==> src/rtl/divide_sequencer.sv <==
// divide_sequencer: sequential unsigned restoring divider.
// Produces one quotient bit per clock over n clocks, using a start/ready
// handshake. A zero divisor skips iteration and reports div_zero instead.
module divide_sequencer #(
   parameter int n = 4
) (
   input  logic         clock,
   input  logic         n_reset,
   input  logic         start,
   input  logic [n-1:0] dividend,
   input  logic [n-1:0] divisor,
   output logic [n-1:0] quotient,
   output logic [n-1:0] remainder,
   output logic         ready,
   output logic         busy,
   output logic         div_zero
);

   localparam int CW = $clog2(n);
   localparam logic [CW-1:0] COUNT_INIT = CW'(n - 1);

   typedef enum logic [1:0] {
      IDLE     = 2'd0,
      DIVIDING = 2'd1,
      STOPPED  = 2'd2
   } state_t;

   state_t        state_reg, state_next;
   logic [CW-1:0] count_reg, count_next;
   logic [n:0]    a_reg, a_next;      // partial remainder, one guard bit
   logic [n-1:0]  q_reg, q_next;      // dividend shifting out, quotient shifting in
   logic [n-1:0]  d_reg, d_next;      // divisor latched at acceptance
   logic          dz_reg, dz_next;

   // Shift of {A,Q}; A[n] is always 0 here, so dropping it loses nothing.
   logic [2*n:0]  shifted;
   logic [n:0]    s_hi;
   logic [n-1:0]  s_lo;
   logic [n:0]    trial;

   // Datapath for one restoring step: shift, then trial-subtract the divisor.
   always_comb begin
      shifted = {a_reg, q_reg} << 1;
      s_hi    = shifted[2*n:n];
      s_lo    = shifted[n-1:0];
      trial   = s_hi - {1'b0, d_reg};
   end

   // State and datapath registers, cleared asynchronously.
   always_ff @(posedge clock or negedge n_reset) begin
      if (!n_reset) begin
         state_reg <= IDLE;
         count_reg <= COUNT_INIT;
         a_reg     <= '0;
         q_reg     <= '0;
         d_reg     <= '0;
         dz_reg    <= 1'b0;
      end else begin
         state_reg <= state_next;
         count_reg <= count_next;
         a_reg     <= a_next;
         q_reg     <= q_next;
         d_reg     <= d_next;
         dz_reg    <= dz_next;
      end
   end

   // Next-state and register-update logic; everything holds by default.
   always_comb begin
      state_next = state_reg;
      count_next = count_reg;
      a_next     = a_reg;
      q_next     = q_reg;
      d_next     = d_reg;
      dz_next    = dz_reg;
      case (state_reg)
         IDLE, STOPPED: begin
            if (start) begin
               d_next     = divisor;
               q_next     = dividend;
               a_next     = '0;
               count_next = COUNT_INIT;
               if (divisor != '0) begin
                  dz_next    = 1'b0;
                  state_next = DIVIDING;
               end else begin
                  // Divide by zero: report all-ones quotient, dividend as remainder.
                  dz_next    = 1'b1;
                  q_next     = '1;
                  a_next     = {1'b0, dividend};
                  state_next = STOPPED;
               end
            end
         end
         DIVIDING: begin
            if (!trial[n]) begin
               a_next = trial;
               q_next = s_lo | n'(1);
            end else begin
               a_next = s_hi;
               q_next = s_lo;
            end
            count_next = count_reg - CW'(1);
            if (count_reg == '0) begin
               state_next = STOPPED;
            end
         end
         default: state_next = IDLE;
      endcase
   end

   assign quotient  = q_reg;
   assign remainder = a_reg[n-1:0];
   assign ready     = (state_reg == STOPPED);
   assign busy      = (state_reg == DIVIDING);
   assign div_zero  = dz_reg & ready;

endmodule

==> config.mk <==
export PLATFORM = asap7
export DESIGN_NAME = divide_sequencer
export DESIGN_NICKNAME = d
export VERILOG_FILES = /design/src/rtl/divide_sequencer.sv
export SDC_FILE = /design/constraint.sdc
export NUM_CORES = 1
export LEC_CHECK = 0
export BUFFER_PORTS_ARGS = -buffer_cell BUFx2_ASAP7_75t_R
export CORE_AREA = 0.8 0.8 7.1 7.3
export CORNER = WC
export CTS_CLUSTER_SIZE = 25
export DETAILED_ROUTE_END_ITERATION = 7
export DIE_AREA = 0 0 7.9 8.1
export PLACE_DENSITY = 0.66
export SETUP_SLACK_MARGIN = 2.0
export SYNTH_ARGS = -nofsm -noshare
export SYNTH_HDL_FRONTEND = slang
export SYNTH_SLANG_ARGS = --single-unit
==> constraint.sdc <==
# times in ps, capacitances in fF
create_clock -name clock -period 710 [get_ports clock]
set_input_delay 35.5 -clock clock [delete_from_list [all_inputs] [get_ports clock]]
set_output_delay 35.5 -clock clock [all_outputs]
set_load 5 [all_outputs]
* Yosys cells after proc, flatten, opt, wreduce, memory -nomap -nowiden *
Cells that the tools add are included.

storage, ports and cells
  bits in registers = 17
  bits of input ports = 11
  output and inout bits = 11
  word-level logic and storage cells = 36

cells by class
  reductions and logical operators = 8
  eq/ne operators = 4
  bitwise gates (word level) = 1
  multiplexer cells = 15
  add/subtract/negate cells = 2

operators by type and width
  operator                                                                  number
  4-bit 2-to-1 mux                                                          5
  4-bit case mux with 2 select lines                                        2
  2-bit 2-to-1 mux                                                          4
  2-bit case mux with 2 select lines                                        2
  2-bit AND reduction                                                       3
  5-bit by 4-bit subtractor with 5-bit output                               1
  2-bit logical NOT                                                         2
  4-bit nonzero test                                                        1
  2-bit by 1-bit equality test with 1-bit output (second input constant)    1
  2-bit equality test (second input constant)                               1
  1-bit 2-to-1 mux                                                          2
  2-bit by 1-bit inequality test with 1-bit output (second input constant)  1
  2-bit inequality test (second input constant)                             1
  2-bit nonzero test                                                        1
  2-bit OR reduction                                                        1
  2-bit by 1-bit subtractor with 2-bit output (second input constant)       1
  1-bit bitwise AND                                                         1

* Longest topological paths before layout *
Gate-level depths: netlist of the first run.

  word-level depth = 4
  depth in mapped cells = 8
  gate-level depth less buffers = 8

* Worst setup path before layout of the first run *
No wires, ideal clock.

  path kind = register to register
  from = reg q_reg[3] (netlist: quotient[3])
  to = reg a_reg[3]
  data required time = 696.7 ps
  slack = 281.9 ps
  data arrival time = 414.9 ps
  period minus slack after synthesis = 428.1 ps
  buffers on the path = 0
  setup time = 13.3 ps
  stages on the path, launching flop included = 8
  cells stage by stage = DFFASRHQNx1 AND2x2 FAx1 FAx1 XNOR2x2 NOR2x1 OA211x2 OR3x2

on the way
  word-level cells in the longest chain between the ends = 3

ends and longest elaborated chain
  element                                      RTL line  RTL
  start: declaration                           31        logic [n-1:0] q_reg, q_next;
  start signal: assignment                     62        q_reg <= q_next;
  5-bit by 4-bit subtractor with 5-bit output  46        trial = s_hi - {1'b0, d_reg};
  4-bit 2-to-1 mux                             96        if (!trial[n]) begin
  4-bit case mux with 2 select lines           76        case (state_reg)
  end signal: assignment                       61        a_reg <= a_next;
  end: declaration                             30        logic [n:0] a_reg, a_next;

No other way between the ends.
A chain may end at the register's enable or synchronous reset.

* Worst setup path in the final report of the first run *
  from = reg d_reg[0]
  to = reg a_reg[0]

on the way
  word-level cells in the longest chain between the ends = 3

ends and longest elaborated chain
  element                                      RTL line  RTL
  start: declaration                           32        logic [n-1:0] d_reg, d_next;
  start signal: assignment                     63        d_reg <= d_next;
  5-bit by 4-bit subtractor with 5-bit output  46
  4-bit 2-to-1 mux                             96
  4-bit case mux with 2 select lines           76

No other way between the ends.

==> metrics.txt, run 1 <==
outcome=completed; Post-Syn Instances=122; clock skew=5.14 ps; synthesis-stage register bit count=17; num ports=22; layout cell share with drive strength beyond 1=0.385; Total Neg Setup Slack=0 ps; full die area=64.0 um2; Mapped Area=17.0 um2; Routed M3 length=173 um; worst hold slack=7.25 ps; Primary FF master, synth=DFFASRHQNx1; CP Capture Point=a_reg[0]; worst-case reg-to-reg path depth=7; FF-to-FF Start=d_reg[0]; Max Root-Sink Buffers=2; GRT Resource Usage Total=0.0680; M2 Wirelength=118 um; routed wire length=326 um; Worst Hold Class=input port to asynchronous set/reset pin; M4 Routed Length=24 um; Post-Place Cell Area=19.9 um2; Leak=176 nW; PwrDens=8820 mW/mm2; Final Hold Vio Count=0; WP data required=751 ps; Tmin final=448 ps; f_max=2.23 GHz; worst-path maximum fanout=5; fill count=227; DRC viols=0; worst slew pin tran=119 ps; Mapped Avg Cell Area=0.139 um2; vias=1259; Final HPWL DP=259 um; Core Area=40.6 um2; Commonest cells post-synth=17 x DFFASRHQNx1, 17 x INVx1, 9 x AND2x2, 9 x OA21x2, 8 x AO21x1; CTS Buf Count=3; Placer Congestion=0.496; effective utilization at floorplan=0.418; async set-or-reset flop fraction in the synthesized netlist=1.00; later-pin clock latency in the skew report=66 ps; DR pass1 iterations=3; reg-to-reg slack, setup=262 ps; post-synth top area share=0.380; Syn. warnings=1; ANT nets after route=0; r2r endpoint=a_reg[0]; Die X-Extent=7.90 um; crit path launch type=flip-flop; initial drt markers=21; first-pass GRT wire length=538 um; Data arrival, critical path=489 ps; RSZ-0062 raised after global routing=no; Wirelength per Cell=1.56 um; crit path kind=flip-flop to flip-flop; Max VDD drop=1.34 mV; setup violators final=0; part of the cycle the worst path needs=0.631; setup repair bufs after CTS=0; fin area=20.5 um2; CTS Root Cell=BUFx2; hold buffers post-CTS=3; Clock Sinks=17; sequential fraction of the synthesis area=0.380; Post-CTS Resized=0; CTS tree=built; PortBufs=21; Final Max Tran Viols=0; Critical Path End Type=flip-flop; largest net degree at the start of global routing=14; Area contributors post-synth=DFFASRHQNx1 38%, OA21x2 5.4%, AND2x2 4.6%, INVx1 4.4%, AO221x1 4.3%; Site Rows=24; max-cap viol count=0; number of diodes=0; nets=175; Via density=6.02; die height=8.10 um; Yosys top cell by area=DFFASRHQNx1; grt ovf=0; number of global-route vias before repair=1222; # H-tree levels=1; Max transition margin=0.629; CP startpoint=d_reg[0]; synthesis-to-layout area growth=20.6%; Tot Pwr=0.000180 W; CTS clk-pin slew, worst paths=48 ps; Netlist cell types=34
[worst min-delay path by stage]
stage / startpoint / to / slack, ps
after detailed placement: n_reset / a_reg[3] / 61
after CTS: n_reset / d_reg[2] / 8
after global routing: n_reset / d_reg[2] / 7
after global placement: n_reset / a_reg[3] / 60
final: n_reset / d_reg[2] / 7
after floorplan: n_reset / count_reg[0] / -7
[worst max-delay path: stages (launching register included)]
cell         delay (ps)
DFFASRHQNx1          96
INVx1                21
AND2x2               37
FAx1                 62
AO21x1               50
AO221x1              63
AND5x1               68
OR3x1                26
[per-stage QoR]
stage          cells  worst slack (ps)  utilization
6_report         209               262        0.504
5_1_grt          209               243        0.504
4_1_cts          209               264        0.504
3_5_place_dp     202               268        0.491
3_3_place_gp     202               275        0.491
2_1_floorplan    138               282            -
[cell usage in the layout (no fill, tap or decap), types with 2 or more instances in the layout]
| cell | n |
|---|---|
| AND5x1 | 2 |
| AND4x1 | 3 |
| OA21x2 | 9 |
| INVx2 | 3 |
| OR2x2 | 2 |
| FAx1 | 2 |
| DFFASRHQNx1 | 17 |
| AO221x1 | 5 |
| NAND2x1 | 4 |
| OA211x2 | 2 |
| AOI211x1 | 3 |
| INVx1 | 17 |
| NOR2x1 | 3 |
| AO211x2 | 2 |
| TIEHIx1 | 17 |
| XNOR2x2 | 2 |
| BUFx2 | 28 |
| AND2x2 | 9 |
| AO21x1 | 8 |
| AND3x1 | 7 |
| OAI21x1 | 6 |
[cells by family after synthesis]
family	count (synthesis)	synth area share
AND/OR/NAND/NOR	35	0.195
other	1	0.00258
AO/OA/AOI/OAI	38	0.274
flip-flops	17	0.380
buffers and inverters	26	0.0972
XOR/XNOR	2	0.0189
adder cells (fa/ha/maj)	3	0.0318
[routing by layer]
| metal | part of all wire | vias up | global-route usage |
|---|---|---|---|
| M2 | 0.36 | 701 | 0.140 |
| M3 | 0.53 | 64 | 0.148 |
| M4 | 0.074 | 17 | 0.0224 |
| M6 | 0 | 0 | 0 |
| M5 | 0.031 | 0 | 0.0195 |
| M7 | 0 | - | 0 |
| M1 | - | 477 | - |
[report_power, final]
part / switching, W / internal [W]
registers: 0.0000148 / 0.0000399
clock network: 0.00000714 / 0.00000447
logic: 0.0000602 / 0.0000537
[layout make-up]
class	count	area, um2	share of cell area
multi-input cells	78	8.82	0.431
flip-flops and latches	17	6.44	0.315
repair buffers	24	1.75	0.0855
well taps	48	1.40	0.0684
inverters	21	1.01	0.0492
tie cells	17	0.744	0.0364
clock buffers	4	0.292	0.0143
No activity file was read; power rests on OpenSTA's default activity.
==> run 2, diff against run 1 <==
--- a/config.mk
+++ b/config.mk
@@ -5,6 +5,7 @@
 export SDC_FILE = /design/constraint.sdc
 export NUM_CORES = 1
 export LEC_CHECK = 0
+export ABC_AREA = 1
 export BUFFER_PORTS_ARGS = -buffer_cell BUFx2_ASAP7_75t_R
 export CORE_AREA = 0.8 0.8 7.1 7.3
 export CORNER = WC
==> constraint.sdc (replaced) <==
# times in ps, capacitances in fF
create_clock -name clock -period 455 [get_ports clock]
set_input_delay 22.75 -clock clock [delete_from_list [all_inputs] [get_ports clock]]
set_output_delay 22.75 -clock clock [all_outputs]
set_load 5 [all_outputs]
==> metrics.txt, run 2 <==
M2 Wirelength=113 um; crit path kind=flip-flop to flip-flop; Worst Setup Slack, final=23.6 ps; outcome=completed; Tmin final=431 ps; CP peak stage delay=106 ps; cell with the most instances after synthesis=INVx1; CP dominant cell by count=AOI21x1; post-synth top area share=0.377; PwrDens=14400 mW/mm2; worst-path maximum fanout=5; Leak=191 nW; full die area=64.0 um2; PortBufs=21; Final HPWL DP=246 um; Mapped Area=17.1 um2; later-pin clock latency in the skew report=65 ps; f_max=2.32 GHz; CTS Root Cell=BUFx2; nets=198; fin area=21.9 um2; first-pass GRT wire length=534 um; Final Max Tran Viols=0; Die X-Extent=7.90 um; number of diodes=0; Syn. warnings=1; grt ovf=0; Storage cell area=6.44 um2; async set-or-reset flop fraction in the synthesized netlist=1.00; M4 Routed Length=25 um; Area contributors post-synth=DFFASRHQNx1 38%, AOI21x1 9.6%, INVx1 6.4%, NOR2x1 6.1%, NAND2x1 5.6%; max-cap viol count=0; leading cell types in the layout, fill and taps excluded=37 x BUFx2, 24 x INVx1, 17 x DFFASRHQNx1, 17 x TIEHIx1, 14 x AOI21x1; GRT Resource Usage Total=0.0659; Max VDD drop=2.44 mV; num ports=22; Placer Congestion=0.482; sw frac=0.505; ANT nets after route=0; Netlist cell types=27; number of global-route vias before repair=1237; pre-CTS setup slack=22.6 ps; DRC viols=0; sequential fraction of the synthesis area=0.377; CTS Buf Count=3; CP max-delay cell=DFFASRHQNx1; P_int=0.000156 W; vias=1285; RSZ-0062 raised after global routing=no; Worst Hold Class=input port to asynchronous set/reset pin; DR pass1 iterations=2; crit path launch type=flip-flop; Site Rows=24; Max Root-Sink Buffers=2; effective utilization at floorplan=0.421; worst slew pin tran=112 ps; CP cell instances=INVx2, NOR2x1, FAx1, BUFx3, AOI21x1, OAI21x1, NAND2x2, AOI21x1, OAI21x1, AOI21x1; crit-path leading delay family=compound AO/OA/AOI/OAI gates; die height=8.10 um; fill count=231; power share of the clock group=0.055; Primary FF master, synth=DFFASRHQNx1; layout cell share with drive strength beyond 1=0.342; Data arrival, critical path=469 ps; Yosys top cell by area=DFFASRHQNx1; largest net degree at the start of global routing=16; Post-Place Cell Area=20.8 um2; Max transition margin=0.651; Final Core Density=0.540; Via density=5.54; multi-input logic area=9.16 um2; Crit path buffers/inverters=2; Final Hold Vio Count=0; initial drt markers=14; CTS tree=built; worst hold slack=5.14 ps; setup violators final=0; net switching power=0.000159 W; synthesis-to-layout area growth=28.3%; clock skew=5.01 ps; synthesis-stage register bit count=17; Clock Sinks=17; part of the power in registers=0.253; CTS clk-pin slew, worst paths=45 ps; Critical Path End Type=flip-flop; Core Area=40.6 um2; commonest non-fill, non-tap cell in the layout=BUFx2; routed wire length=312 um; # H-tree levels=1; Commonest cells post-synth=25 x INVx1, 17 x DFFASRHQNx1, 14 x AOI21x1; Wirelength per Cell=1.34 um; part of the cycle the worst path needs=0.948; WP data required=493 ps; Mapped Avg Cell Area=0.129 um2; Combinational Power Share=0.691; Post-Syn Instances=132; Routed M3 length=163 um
## run 2: worst paths after layout
path	start	end	slack (ps)	cells after the start
worst min-delay path	n_reset	count_reg[0]	5	4
worst max register to register	quotient[3]	a_reg[0]	24	10
max in group asynchronous	n_reset	a_reg[2]	350	5
worst min register to register	count_reg[1]	count_reg[1]	89	1
worst max-delay path	quotient[3]	a_reg[0]	24	10
min in group clock	start	state_reg[1]	9	3
## run 2: repair_timing
item                                   in CTS  in global routing
resized for setup                           0                  5
endpoints found under the hold margin      18                  3
setup buffers                               0                  0
setup endpoints to repair                   0                  4
hold buffers                                5                  3
## run 2: logic make-up (layout without fill, tap and decap cells)
family	after synthesis	after routing	share of synthesized area
AOI/OAI and AO/OA	40	40	0.260
xor gates and xnor gates	2	2	0.0188
adders and majority gates	2	2	0.0239
buffers and inverters	31	67	0.0981
DFF	17	17	0.377
other	1	17	0.00256
and+or+nand+nor	39	39	0.219
## run 2: area by class of cell
class | count | area share
repair buffers | 34 | 0.114
clock buffers | 4 | 0.0133
inverters | 29 | 0.0638
well taps | 48 | 0.0638
tie cells | 17 | 0.0339
flip-flops and latches | 17 | 0.294
multi-input cells | 83 | 0.418
## run 2: worst reg2reg max path: cells and delay by family, from the launching register on
family,cells,stage delay (ps)
AO/OA/AOI/OAI,5,132
flip-flops,1,106
buffers and inverters,2,68
AND/OR/NAND/NOR,2,56
adder cells (fa/ha/maj),1,42
## run 2: routing by layer
layer / GRT usage / vias up / share of wire
M7: 0 / - / 0
M6: 0 / 0 / 0
M5: 0.0228 / 0 / 0.032
M4: 0.0176 / 17 / 0.080
M3: 0.134 / 62 / 0.52
M2: 0.147 / 704 / 0.36
M1: - / 502 / -
## run 2: power groups by stage
| stage | registers [W] | logic (W) | clock network (W) |
|---|---|---|---|
| 4_1_cts | 0.0000796 | 0.000212 | 0.0000181 |
| 6_report | 0.0000800 | 0.000218 | 0.0000174 |
| 3_5_place_dp | 0.0000807 | 0.000211 | 0 |
| 2_1_floorplan | 0.0000779 | 0.000184 | 0 |
| 3_3_place_gp | 0.0000801 | 0.000209 | 0 |
| 5_1_grt | 0.0000818 | 0.000230 | 0.0000194 |
## run 2: through the flow
stage          cells  total power (W)  setup TNS, ps
5_1_grt          232         0.000331              0
3_3_place_gp     220         0.000290              0
3_5_place_dp     220         0.000292              0
4_1_cts          229         0.000310              0
6_report         232         0.000316              0
2_1_floorplan    148         0.000262           -207
==> run 3, diff against run 2 <==
--- a/config.mk
+++ b/config.mk
@@ -13,7 +13,10 @@
 export DETAILED_ROUTE_END_ITERATION = 7
 export DIE_AREA = 0 0 7.9 8.1
 export PLACE_DENSITY = 0.66
+export REMOVE_ABC_BUFFERS = 1
 export SETUP_SLACK_MARGIN = 2.0
+export SKIP_LAST_GASP = 1
+export SLEW_MARGIN = 5
 export SYNTH_ARGS = -nofsm -noshare
 export SYNTH_HDL_FRONTEND = slang
 export SYNTH_SLANG_ARGS = --single-unit
==> metrics.txt, run 3 (same netlist as run 2, synthesis figures left out) <==
max-cap viol count=0; Final Hold Vio Count=0; Max transition margin=0.670; Total Neg Setup Slack=0 ps; setup repair bufs after CTS=0; part of the power in registers=0.248; CTS tree=built; CP cell instances=INVx1, NOR2x1, FAx1, BUFx3, AOI21x1, OAI21x1, NAND2x2, AOI21x1, OAI21x1, AOI21x1; f_max=2.33 GHz; WP data required=497 ps; Max Root-Sink Buffers=2; nets=198; Routed M3 length=162 um; Leak=193 nW; fin area=22.0 um2; Clock Sinks=17; PwrDens=14600 mW/mm2; RSZ-0062 raised after global routing=yes; Wirelength per Cell=1.35 um; largest net degree at the start of global routing=16; grt ovf=0; CP peak stage delay=101 ps; Final HPWL DP=248 um; Final Core Density=0.542; number of global-route vias before repair=1292; clock skew=6.45 ps; worst slew pin tran=106 ps; DP Cell Count=220; Max VDD drop=2.76 mV; Die X-Extent=7.90 um; Tmin final=430 ps; CTS clk-pin slew, worst paths=50 ps; Post-Place Cell Area=20.8 um2; CP max-delay cell=DFFASRHQNx1; P_int=0.000161 W; Final Non-Filler Cells=232; effective utilization at floorplan=0.421; crit path launch type=flip-flop; Critical Path End Type=flip-flop; M2 Wirelength=113 um; routed wire length=314 um; commonest non-fill, non-tap cell in the layout=BUFx2; Core Area=40.6 um2; first-pass GRT wire length=544 um; pre-CTS setup slack=18.8 ps; Site Rows=24; Via density=5.41; initial drt markers=20; vias=1255; later-pin clock latency in the skew report=67 ps; crit path kind=flip-flop to flip-flop; die height=8.10 um; power share of the clock group=0.075; GRT Resource Usage Total=0.0676; outcome=completed; layout cell share with drive strength beyond 1=0.332; CP dominant cell by count=AOI21x1; full die area=64.0 um2; part of the cycle the worst path needs=0.944; number of diodes=0; Worst Hold Class=input port to asynchronous set/reset pin; # H-tree levels=1; synthesis-to-layout area growth=28.7%; leading cell types in the layout, fill and taps excluded=36 x BUFx2, 25 x INVx1, 17 x DFFASRHQNx1, 17 x TIEHIx1, 14 x AOI21x1; DR pass1 iterations=2; fill count=231; DRC viols=0; setup violators final=0; Placer Congestion=0.482; sw frac=0.496; net switching power=0.000159 W; ANT nets after route=0; Final Max Tran Viols=0; PortBufs=21; Combinational Power Share=0.677; CTS Buf Count=3; M4 Routed Length=23 um; Data arrival, critical path=471 ps; worst-path maximum fanout=5; num ports=22; Worst Setup Slack, final=25.4 ps; CTS Root Cell=BUFx2
==> run 3: cell count changes in the layout (fill, tap and decap cells not counted) <==
cell / before / now
NAND2x2: 5 / 4
NAND2x1: 7 / 8
INVx1: 24 / 25
BUFx10: 0 / 1
BUFx2: 37 / 36
INVx2: 3 / 2
==> run 3: final cells by class <==
class / count / area (um2) / area share
Tie cell: 17 / 0.744 / 0.0338
Tap cell: 48 / 1.40 / 0.0637
Clock buffer: 4 / 0.423 / 0.0192
Multi-Input combinational cell: 83 / 9.10 / 0.414
Inverter: 29 / 1.39 / 0.0630
Timing Repair Buffer: 34 / 2.49 / 0.113
Sequential cell: 17 / 6.44 / 0.293
==> run 3: path summary, 6_finish.rpt <==
kind	cells after the start	slack, ps	end	startpoint
setup / recovery	10	25	a_reg[2]	quotient[3]
hold / removal	4	4	count_reg[1]	n_reset
setup reg to reg	10	25	a_reg[2]	quotient[3]
hold reg to reg	1	91	count_reg[1]	count_reg[1]
max in group asynchronous	5	351	a_reg[0]	n_reset
min in group clock	3	7	state_reg[1]	start
==> run 3: timing repair <==
action                     4_1_cts  5_1_grt
hold buffers                     8        0
hold endpoints to repair        21        0
setup endpoints to repair        0        5
resized for setup                0        4
==> run 3: power by group through the flow <==
stage	registers, W	clock network [W]	logic, W
final	0.0000793	0.0000240	0.000217
after global routing	0.0000810	0.0000256	0.000230
after CTS	0.0000791	0.0000241	0.000213
after detailed placement	0.0000803	0	0.000211
after global placement	0.0000798	0	0.000209
after floorplan	0.0000796	0	0.000176
==> run 3: stage by stage <==
stage               hold slack [ps]  power [W]
floorplan                     -20.1   0.000256
detailed placement             48.1   0.000291
finish                         3.59   0.000320
global route                  0.353   0.000336
global placement               47.2   0.000289
CTS                            1.37   0.000316
==> run 3: critical path, delay by kind of cell, from the launching register on <==
kind / cells / cell delay [ps]
AO/OA/AOI/OAI: 5 / 130
flip-flops: 1 / 101
buffers and inverters: 2 / 75
AND/OR/NAND/NOR: 2 / 57
adder cells (fa/ha/maj): 1 / 42
==> run 3: per-layer routing <==
metal / vias to the layer above / global-route usage / share of wire
M1: 502 / - / -
M2: 678 / 0.141 / 0.36
M3: 56 / 0.144 / 0.52
M4: 19 / 0.0190 / 0.073
M5: 0 / 0.0248 / 0.045
M6: 0 / 0 / 0
M7: - / 0 / 0
